`src/rtl/l1_icache_if.sv`:
```
// rtl/l1_icache_if.sv - word request/fulfil handshake shared by the fetch side and the L2 side
interface l1_icache_if #(
  parameter int XLEN = 32
);
  logic            req_valid;
  logic [XLEN-1:0] req_address;
  logic            req_fulfilled;
  logic [XLEN-1:0] req_loaded_word;

  modport master (
    output req_valid,
    output req_address,
    input  req_fulfilled,
    input  req_loaded_word
  );

  modport slave (
    input  req_valid,
    input  req_address,
    output req_fulfilled,
    output req_loaded_word
  );
endinterface

```
`src/rtl/l1_icache.sv`:
```
// rtl/l1_icache.sv - direct-mapped read-only L1 instruction cache with whole-line fill and flush
module l1_icache #(
  parameter int XLEN           = 32,
  parameter int NUM_LINES      = 16,
  parameter int WORDS_PER_LINE = 4
) (
  input  logic        clk,
  input  logic        reset,
  input  logic        flush,
  l1_icache_if.slave  cpu,
  l1_icache_if.master mem
);
  localparam int OFF    = $clog2(WORDS_PER_LINE);
  localparam int IDX    = $clog2(NUM_LINES);
  localparam int LINE_W = XLEN - OFF - 2;
  localparam int TAG_W  = LINE_W - IDX;

  typedef enum logic {
    ST_IDLE,
    ST_FILL
  } state_t;

  state_t               state_q, state_d;
  logic [OFF-1:0]       fill_cnt_q, fill_cnt_d;
  logic [LINE_W-1:0]    line_q, line_d;
  logic                 gap_q, gap_d;
  logic                 flush_pending_q, flush_pending_d;
  logic [NUM_LINES-1:0] valid_q, valid_d;
  logic [TAG_W-1:0]     tag_q  [NUM_LINES];
  logic [XLEN-1:0]      data_q [NUM_LINES][WORDS_PER_LINE];

  logic [LINE_W-1:0] req_line;
  logic [IDX-1:0]    req_idx;
  logic [TAG_W-1:0]  req_tag;
  logic [OFF-1:0]    req_off;
  logic [IDX-1:0]    fill_idx;
  logic [TAG_W-1:0]  fill_tag;
  logic              hit;
  logic              last_word;
  logic              data_we;
  logic              tag_we;
  logic              unused_addr_bits;

  assign req_line  = cpu.req_address[XLEN-1:OFF+2];
  assign req_off   = cpu.req_address[OFF+1:2];
  assign req_idx   = req_line[IDX-1:0];
  assign req_tag   = req_line[LINE_W-1:IDX];
  // The fill works from the latched line so a dropped request cannot redirect it.
  assign fill_idx  = line_q[IDX-1:0];
  assign fill_tag  = line_q[LINE_W-1:IDX];
  assign last_word = (fill_cnt_q == OFF'(WORDS_PER_LINE - 1));
  assign unused_addr_bits = ^cpu.req_address[1:0];

  assign hit = (state_q == ST_IDLE) && cpu.req_valid && valid_q[req_idx]
               && (tag_q[req_idx] == req_tag);

  always_comb begin
    state_d             = state_q;
    fill_cnt_d          = fill_cnt_q;
    line_d              = line_q;
    gap_d               = 1'b0;
    flush_pending_d     = flush_pending_q;
    valid_d             = valid_q;
    data_we             = 1'b0;
    tag_we              = 1'b0;
    cpu.req_fulfilled   = 1'b0;
    cpu.req_loaded_word = data_q[req_idx][req_off];
    mem.req_valid       = 1'b0;
    mem.req_address     = '0;

    case (state_q)
      ST_IDLE: begin
        flush_pending_d = 1'b0;
        if (hit) begin
          cpu.req_fulfilled = 1'b1;
        end else if (cpu.req_valid) begin
          line_d           = req_line;
          fill_cnt_d       = '0;
          valid_d[req_idx] = 1'b0;
          state_d          = ST_FILL;
        end
        // A fill starting now reads memory after the flush, so no pending mark is needed.
        if (flush) begin
          valid_d = '0;
        end
      end

      ST_FILL: begin
        mem.req_valid   = !gap_q;
        mem.req_address = {line_q, fill_cnt_q, 2'b00};
        if (flush) begin
          flush_pending_d = 1'b1;
        end
        if (mem.req_fulfilled && !gap_q) begin
          data_we = 1'b1;
          if (last_word) begin
            tag_we          = 1'b1;
            state_d         = ST_IDLE;
            fill_cnt_d      = '0;
            flush_pending_d = 1'b0;
            if (flush_pending_q || flush) begin
              valid_d = '0;
            end else begin
              valid_d[fill_idx] = 1'b1;
            end
          end else begin
            fill_cnt_d = fill_cnt_q + 1'b1;
            gap_d      = 1'b1;
          end
        end
      end

      default: state_d = ST_IDLE;
    endcase
  end

  always_ff @(posedge clk) begin
    if (reset) begin
      state_q         <= ST_IDLE;
      fill_cnt_q      <= '0;
      line_q          <= '0;
      gap_q           <= 1'b0;
      flush_pending_q <= 1'b0;
      valid_q         <= '0;
    end else begin
      state_q         <= state_d;
      fill_cnt_q      <= fill_cnt_d;
      line_q          <= line_d;
      gap_q           <= gap_d;
      flush_pending_q <= flush_pending_d;
      valid_q         <= valid_d;
    end
  end

  // Tag and data storage are deliberately left unreset; valid bits gate their use.
  always_ff @(posedge clk) begin
    if (!reset && data_we) begin
      data_q[fill_idx][fill_cnt_q] <= mem.req_loaded_word;
    end
    if (!reset && tag_we) begin
      tag_q[fill_idx] <= fill_tag;
    end
  end
endmodule

```
`src/flat_wrapper.sv`:
```
// flat-port wrapper written by rule: the top's interface ports become plain ports
module l1_icache_flat 
#(
  parameter int XLEN           = 32,
  parameter int NUM_LINES      = 16,
  parameter int WORDS_PER_LINE = 4
)
  (clk, reset, flush, cpu_req_valid, cpu_req_address, cpu_req_fulfilled, cpu_req_loaded_word, mem_req_valid, mem_req_address, mem_req_fulfilled, mem_req_loaded_word);
  l1_icache_if #(.XLEN(XLEN)) cpu_i ();
  l1_icache_if #(.XLEN(XLEN)) mem_i ();
  input  logic clk;
  input  logic reset;
  input  logic flush;
  input wire logic [$bits(cpu_i.req_valid)-1:0] cpu_req_valid;
  input wire logic [$bits(cpu_i.req_address)-1:0] cpu_req_address;
  output wire logic [$bits(cpu_i.req_fulfilled)-1:0] cpu_req_fulfilled;
  output wire logic [$bits(cpu_i.req_loaded_word)-1:0] cpu_req_loaded_word;
  output wire logic [$bits(mem_i.req_valid)-1:0] mem_req_valid;
  output wire logic [$bits(mem_i.req_address)-1:0] mem_req_address;
  input wire logic [$bits(mem_i.req_fulfilled)-1:0] mem_req_fulfilled;
  input wire logic [$bits(mem_i.req_loaded_word)-1:0] mem_req_loaded_word;
  assign cpu_i.req_valid = cpu_req_valid;
  assign cpu_i.req_address = cpu_req_address;
  assign cpu_req_fulfilled = cpu_i.req_fulfilled;
  assign cpu_req_loaded_word = cpu_i.req_loaded_word;
  assign mem_req_valid = mem_i.req_valid;
  assign mem_req_address = mem_i.req_address;
  assign mem_i.req_fulfilled = mem_req_fulfilled;
  assign mem_i.req_loaded_word = mem_req_loaded_word;
  l1_icache #(.XLEN(XLEN), .NUM_LINES(NUM_LINES), .WORDS_PER_LINE(WORDS_PER_LINE)) u_core (.clk(clk), .reset(reset), .flush(flush), .cpu(cpu_i), .mem(mem_i));
endmodule
```
`config.mk`:
```
export PLATFORM = ihp-sg13g2
export DESIGN_NAME = l1_icache_flat
export DESIGN_NICKNAME = d
export VERILOG_FILES = /design/src/rtl/l1_icache_if.sv /design/src/rtl/l1_icache.sv /design/src/flat_wrapper.sv
export SDC_FILE = /design/constraint.sdc
export NUM_CORES = 2
export LEC_CHECK = 0
export BUFFER_PORTS_ARGS = -buffer_cell sg13g2_buf_2
export CAP_MARGIN = 20
export CELL_PAD_IN_SITES_DETAIL_PLACEMENT = 0
export CELL_PAD_IN_SITES_GLOBAL_PLACEMENT = 1
export CORE_ASPECT_RATIO = 0.9
export CORE_UTILIZATION = 55
export CTS_BUF_LIST = sg13g2_buf_4 sg13g2_buf_8
export DETAILED_ROUTE_END_ITERATION = 10
export PLACE_DENSITY = 0.88
export SYNTH_ARGS = -nofsm -noshare
export SYNTH_HDL_FRONTEND = slang
export SYNTH_SLANG_ARGS = --single-unit
```
`constraint.sdc`:
```
create_clock -name clk -period 3.25 [get_ports clk]
set_clock_uncertainty 0.15 [all_clocks]
set_input_delay 0.1625 -clock clk [delete_from_list [all_inputs] [get_ports clk]]
set_output_delay 0.1625 -clock clk [all_outputs]
set_load 0.01 [all_outputs]
```
==> Yosys cells after proc, flatten, opt, wreduce, memory -nomap -nowiden <==
Memories as Yosys holds them, arrays and structs flattened.
Cells that the tools add are included.
{ "totals": {"ff_bits": 49, "ramBits": 2432, "inputBits": 69, "elab_cells": 93, "memories": 2} }
{ "op_classes": {"addsub": 1, "n_lt_le_gt_ge": 7, "eq_ne": 8, "mux": 45, "bitwise": 8, "reduce_logical": 16} }
{ "memory_table": {"columns": ["name", "depth", "width", "read_ports", "rd_ports_with_merged_regs", "write_ports", "line", "text"], "rows": [
  ["u_core.data_q", 16, 128, 1, 0, 1, "l1_icache.sv:30", "logic [XLEN-1:0] data_q [NUM_LINES][WORDS_PER_LINE];"],
  ["u_core.tag_q", 16, 24, 1, 0, 1, "l1_icache.sv:29", "logic [TAG_W-1:0] tag_q [NUM_LINES];"]
]} }
{ "op_table": {"columns": ["operator", "n"], "rows": [
  ["$mux W128", 1],
  ["$mux W32", 4],
  ["$mux W16", 6],
  ["$bmux W32 S2", 1],
  ["$demux W32 S2", 1],
  ["$pmux W16 S2", 1],
  ["$eq A24 B24 Y1", 1],
  ["$mux W1", 21],
  ["$and A16 B16 Y16", 1],
  ["$not A16 Y16", 1],
  ["$or A16 B16 Y16", 1],
  ["$lt A4 B5 Y1 const B", 2],
  ["$logic_and A1 B1 Y1", 9],
  ["$demux W1 S4", 2],
  ["$ge A4 B1 Y1 const B", 2],
  ["$mux W2", 4],
  ["$ne A2 B2 Y1 const B", 4],
  ["$ge A3 B3 Y1 const B", 2],
  ["$ne A3 B3 Y1 const B", 2],
  ["$not A2 Y3", 2],
  ["$reduce_and A3 Y1", 2],
  ["$bmux W1 S4", 1],
  ["$pmux W1 S2", 2],
  ["$pmux W2 S2", 1],
  ["other kinds (8)", 11]
]} }

==> Depth between registers and ports, before layout <==
{ "depth": {"word_depth": 10, "ltp_mapped": 17} }

==> Worst setup path after synthesis <==
No wires, ideal clock.
{ "synth_path": {"path_kind": "input port to flip-flop", "start": "input port cpu_req_address[5]", "end": "register u_core.valid_q[13]", "setup_time_ps": 123, "arrival_ps": 1796, "required_time_ps": 2977, "setup_slack_ps": 1181, "cell_stages": 15, "path_buffers": 5, "path_cell_list": "buf_16 > buf_8 > mux4_1 > mux2_1 > mux2_1 > xor2_1 > a221oi_1 > nand4_1 > nor4_2 > nor2b_2 > buf_4 > nand2b_2 > buf_8 > buf_16 > a21oi_2"} }
{ "synth_between": {"elab_chain_cells": 10} }
{ "synth_rtl": {"columns": ["element", "line", "text"], "rows": [
  ["start, declared", "flat_wrapper.sv:15", "input wire logic [$bits(cpu_i.req_address)-1:0] cpu_req_address;"],
  ["$lt A4 B5 Y1 (not written as such) or $ge A4 B1 Y1 (tied branches)", "l1_icache.sv:79", "valid_d[req_idx] = 1'b0;"],
  ["$logic_and A1 B1 Y1 (not written as such)", "l1_icache.sv:79", null],
  ["$mux W1 (not written as such)", "l1_icache.sv:79", null],
  ["$demux W1 S4", "l1_icache.sv:79", null],
  ["$not A16 Y16 (no source line)", null, null],
  ["$and A16 B16 Y16 (no source line)", null, null],
  ["$mux W16", "l1_icache.sv:76", "end else if (cpu.req_valid) begin"],
  ["$mux W16", "l1_icache.sv:74", "if (hit) begin"],
  ["$mux W16", "l1_icache.sv:83", "if (flush) begin"],
  ["$pmux W16 S2", "l1_icache.sv:71", "case (state_q)"],
  ["end signal, assigned", "l1_icache.sv:131", "valid_q <= valid_d;"],
  ["end, declared", "l1_icache.sv:28", "logic [NUM_LINES-1:0] valid_q, valid_d;"]
]} }
Parallel ways exist; a longest one is shown, timed or not. The select of a mux whose other input is x is not followed.
A chain may end at the register's enable or synchronous reset.

==> Final worst setup path <==
{ "layout_path": {"start": "register u_core.state_q", "end": "memory u_core.data_q[7][73] (netlist name)"} }
{ "layout_between": {"elab_chain_cells": 4} }
{ "layout_rtl": {"columns": ["element", "line", "text"], "rows": [
  ["start, declared", "l1_icache.sv:23", "state_t state_q, state_d;"],
  ["start signal, assigned", "l1_icache.sv:126", "state_q <= state_d;"],
  ["$mux W1", "l1_icache.sv:71", null],
  ["$logic_and A1 B1 Y1", "l1_icache.sv:137", "if (!reset && data_we) begin"],
  ["$mux W1", "l1_icache.sv:137", null],
  ["$mux W128 (not written as such)", "l1_icache.sv:138", "data_q[fill_idx][fill_cnt_q] <= mem.req_loaded_word;"],
  ["end, declared", "l1_icache.sv:30", null]
]} }
No other way between the ends.

==> results.md <==
- Gr usage total: 12.46%
- Leakage: 9949 nW
- Clock sink count: 2481
- Crit start category: flop
- First-pass GRT wire length: 608400 microns
- Pins Over Slew Limit: 0
- Pins over their fanout limit: 2
- Worst path required time: 3510 ps
- NumNets Final: 10.59k
- Yosys cell types: 35
- # port buffers: 130
- Vias in the first global route: 72.00k
- Cells after synthesis: 7079
- Power per cell area: 258.5 mW/mm^2
- Initial Util: 55.55%
- Number of CTS-inserted buffers: 392
- Synth Area per Inst: 29.38 sq um
- # DRC: 0
- #FFs+latches synth: 2481
- Status: finished with violations
- Layout cell share with drive strength beyond 1: 8.118%
- Largest net degree at the start of global routing: 17
- # setup viols final: 0
- Hold Crit Start: mem_req_loaded_word[2]
- Post-layout min period: 2859 ps
- Initial antenna violation count: 9
- Clk Latency, worst-skew pair: 530 ps
- Worst setup startpoint: u_core.state_q
- Area grow syn2layout: 15.71%
- I/O Pins: 135
- Final ANT Viol Nets: 0
- Peak supply drop: 7.267 mV
- CTS H-Tree Depth: 6
- Routed via count: 66.12k
- FF-to-FF Start: u_core.state_q
- Postcts setup bufs: 0
- TNS Setup: 0 ps
- Hold Fails Final Rpt: 0
- CTS tree: built
- Tcrit/Tclk final: 87.97%
- Total core area: 0.3745 sq mm
- Least-Margin Pin Slew: 785.7 ps
- Filler-free cell count of the finished design: 10.54k
- Layout Utilization: 64.27%
- Max Cap Viol: 0
- Die ar.: 0.4225 sq mm
- Headroom to the max-slew limit: 68.67%
- Worst path arrival time: 3110 ps
- RSZ-0062 raised after global routing: false
- Sequential-to-total area share from yosys stat: 58.43%
- Yosys warnings: 1
- Avg Vias per Cell: 6.274
- Row Count: 153
- Clock Path Buffers: 4
- DR WL/cell: 39.86 microns
- Post-CTS sizing: 0
- Worst min path class: primary input to flop
- Crit Path Max Fanout: 8
- Tap cell count: 0
- Die Height: 618.4 microns
- Synth Cell Area: 0.2080 sq mm
- GR Overflow Total: 0
- Clock transition at path regs: 30 ps
- Post-DP HPWL: 314800 microns
- Failing checks: fanout limit
- Filler cells: 16.37k
- DR pass1 iterations: 6
- Die extent in x: 683.2 microns
- CP Capture Type: flop
- Crit Path Class: flop to flop
- GP Congestion: 0.4676
- F_max: 0.3498 GHz
- Placed cell count: 10.03k
- Final wirelength: 420100 microns
- Root Driver: buf_8
- Initial drt markers: 3310
==> routing by layer <==
metal	routed length (microns)	vias to the layer above	global-route usage, %
Metal1	-	33420	-
Metal2	221100	31730	29.38
Metal3	191300	944	20.93
Metal4	7288	27	0.1898
Metal5	308	-	0.01117
==> kinds of logic (layout without fill, tap and decap cells) <==
group                     Yosys count  after routing  synth area share [%]
AOI/OAI and AO/OA                 108            108                0.5726
and+or+nand+nor                   328            328                 1.326
DFF                              2481           2481                 58.43
xor gates and xnor gates           25             25                0.1745
other                               2           2490              0.006978
muxes                            3257           3257                 35.76
buffers and inverters             878           1850                 3.730
==> power breakdown <==
group	switching [mW]	total (mW)	internal [mW]
Combinational	1.43	3.06	1.63
Sequential	0.220	42.3	42.1
Clock	7.75	16.9	9.11
Total	9.39	62.2	52.8
==> cell type report <==
type | instances | area, sq um | share of cell area, %
Sequential cell | 2481 | 121500 | 50.50
Multi-Input combinational cell | 3718 | 78700 | 32.70
Tie cell | 2483 | 18020 | 7.487
Timing Repair Buffer | 1417 | 12750 | 5.297
Clock buffer | 401 | 9458 | 3.930
Inverter | 29 | 157.9 | 0.06558
Antenna cell | 7 | 38.10 | 0.01583
Clock inverter | 3 | 23.59 | 0.009800
==> repair_timing <==
item / CTS / global route
hold buffers: 92 / 2
hold endpoints to repair: 1183 / 5
endpoints found under the setup margin: 0 / 0
==> registers in the layout, indices dropped and copies added (netlist names) <==
register and flops:
u_core.data_q 2048, u_core.tag_q 384, u_core.state_q 1, u_core.fill_cnt_q 2, u_core.valid_q 16, u_core.line_q 28, u_core.gap_q 1, u_core.flush_pending_q 1
==> worst max-delay path, cell delays in order (launching register included) <==
cell and delay, ps:
dfrbpq_1 180, nor2b_1 250, nand2_1 220, nor2_1 140
and2_1 240, buf_1 220, nand2_1 670, buf_1 440
mux2_1 220
==> cell usage after synthesis <==
| master | instances | area share [%] |
|---|---|---|
| a21o_1 | 1 | 0.0061 |
| a21oi_1 | 39 | 0.17 |
| a21oi_2 | 25 | 0.17 |
| a221oi_1 | 5 | 0.035 |
| a22oi_1 | 25 | 0.13 |
| and2_1 | 42 | 0.18 |
| and3_1 | 1 | 0.0061 |
| and4_1 | 2 | 0.014 |
| buf_1 | 528 | 1.8 |
| buf_16 | 10 | 0.22 |
| buf_2 | 262 | 1.1 |
| buf_4 | 24 | 0.17 |
| buf_8 | 25 | 0.28 |
| dfrbpq_1 | 2481 | 58 |
| inv_1 | 29 | 0.076 |
| mux2_1 | 2491 | 22 |
| mux4_1 | 766 | 14 |
| nand2_1 | 116 | 0.40 |
| nand2b_1 | 46 | 0.20 |
| nand2b_2 | 1 | 0.0070 |
| nand3_1 | 23 | 0.10 |
| nand3b_1 | 1 | 0.0061 |
| nand4_1 | 6 | 0.031 |
| nor2_1 | 42 | 0.15 |
| nor2b_1 | 14 | 0.061 |
| nor2b_2 | 1 | 0.0061 |
| nor3_1 | 18 | 0.079 |
| nor4_1 | 10 | 0.052 |
| nor4_2 | 1 | 0.010 |
| o21ai_1 | 13 | 0.057 |
| or2_1 | 4 | 0.017 |
| tiehi | 1 | 0.0035 |
| tielo | 1 | 0.0035 |
| xnor2_1 | 17 | 0.12 |
| xor2_1 | 8 | 0.056 |
==> layout by cell type, fill, tap and decap left out, types with 2 or more instances in the layout <==
master	synthesis	routed
buf_2	262	314
nor2_1	42	42
nor4_1	10	10
buf_1	528	899
xnor2_1	17	17
and2_1	42	42
and4_1	2	2
mux4_1	766	766
nor3_1	18	18
a21oi_2	25	25
buf_8	25	428
a22oi_1	25	25
nand3_1	23	23
tielo	1	2
nand2_1	116	116
dlygate4sd3_1	0	94
mux2_1	2491	2491
a221oi_1	5	5
nand2b_1	46	46
xor2_1	8	8
or2_1	4	4
buf_4	24	83
dfrbpq_1	2481	2481
nand4_1	6	6
a21oi_1	39	39
o21ai_1	13	13
antennanp	0	7
inv_1	29	30
tiehi	1	2481
nor2b_1	14	14
==> through the flow <==
stage                     hold slack [ps]  setup WS (ps)  instance area [sq um]  total power [mW]
after global placement              158.0          207.7                 229600             45.56
after detailed placement            159.3          207.8                 229600             45.63
final                               123.2          391.0                 240700             62.21
after CTS                           4.055          349.2                 240600             62.11
after global routing               0.1955          230.6                 240600             63.47
after floorplan                     118.3           1181                 226000             45.01
==> final timing paths <==
check / slack [ps] / endpoint / cells after the start
setup / recovery: 390 / u_core.data_q[7][73] / 8
hold / removal: 120 / u_core.data_q[2][34] / 3
setup reg to reg: 390 / u_core.data_q[7][73] / 8
hold reg to reg: 170 / u_core.data_q[8][121] / 1
Note: power is estimated with default switching activity, not from simulation.
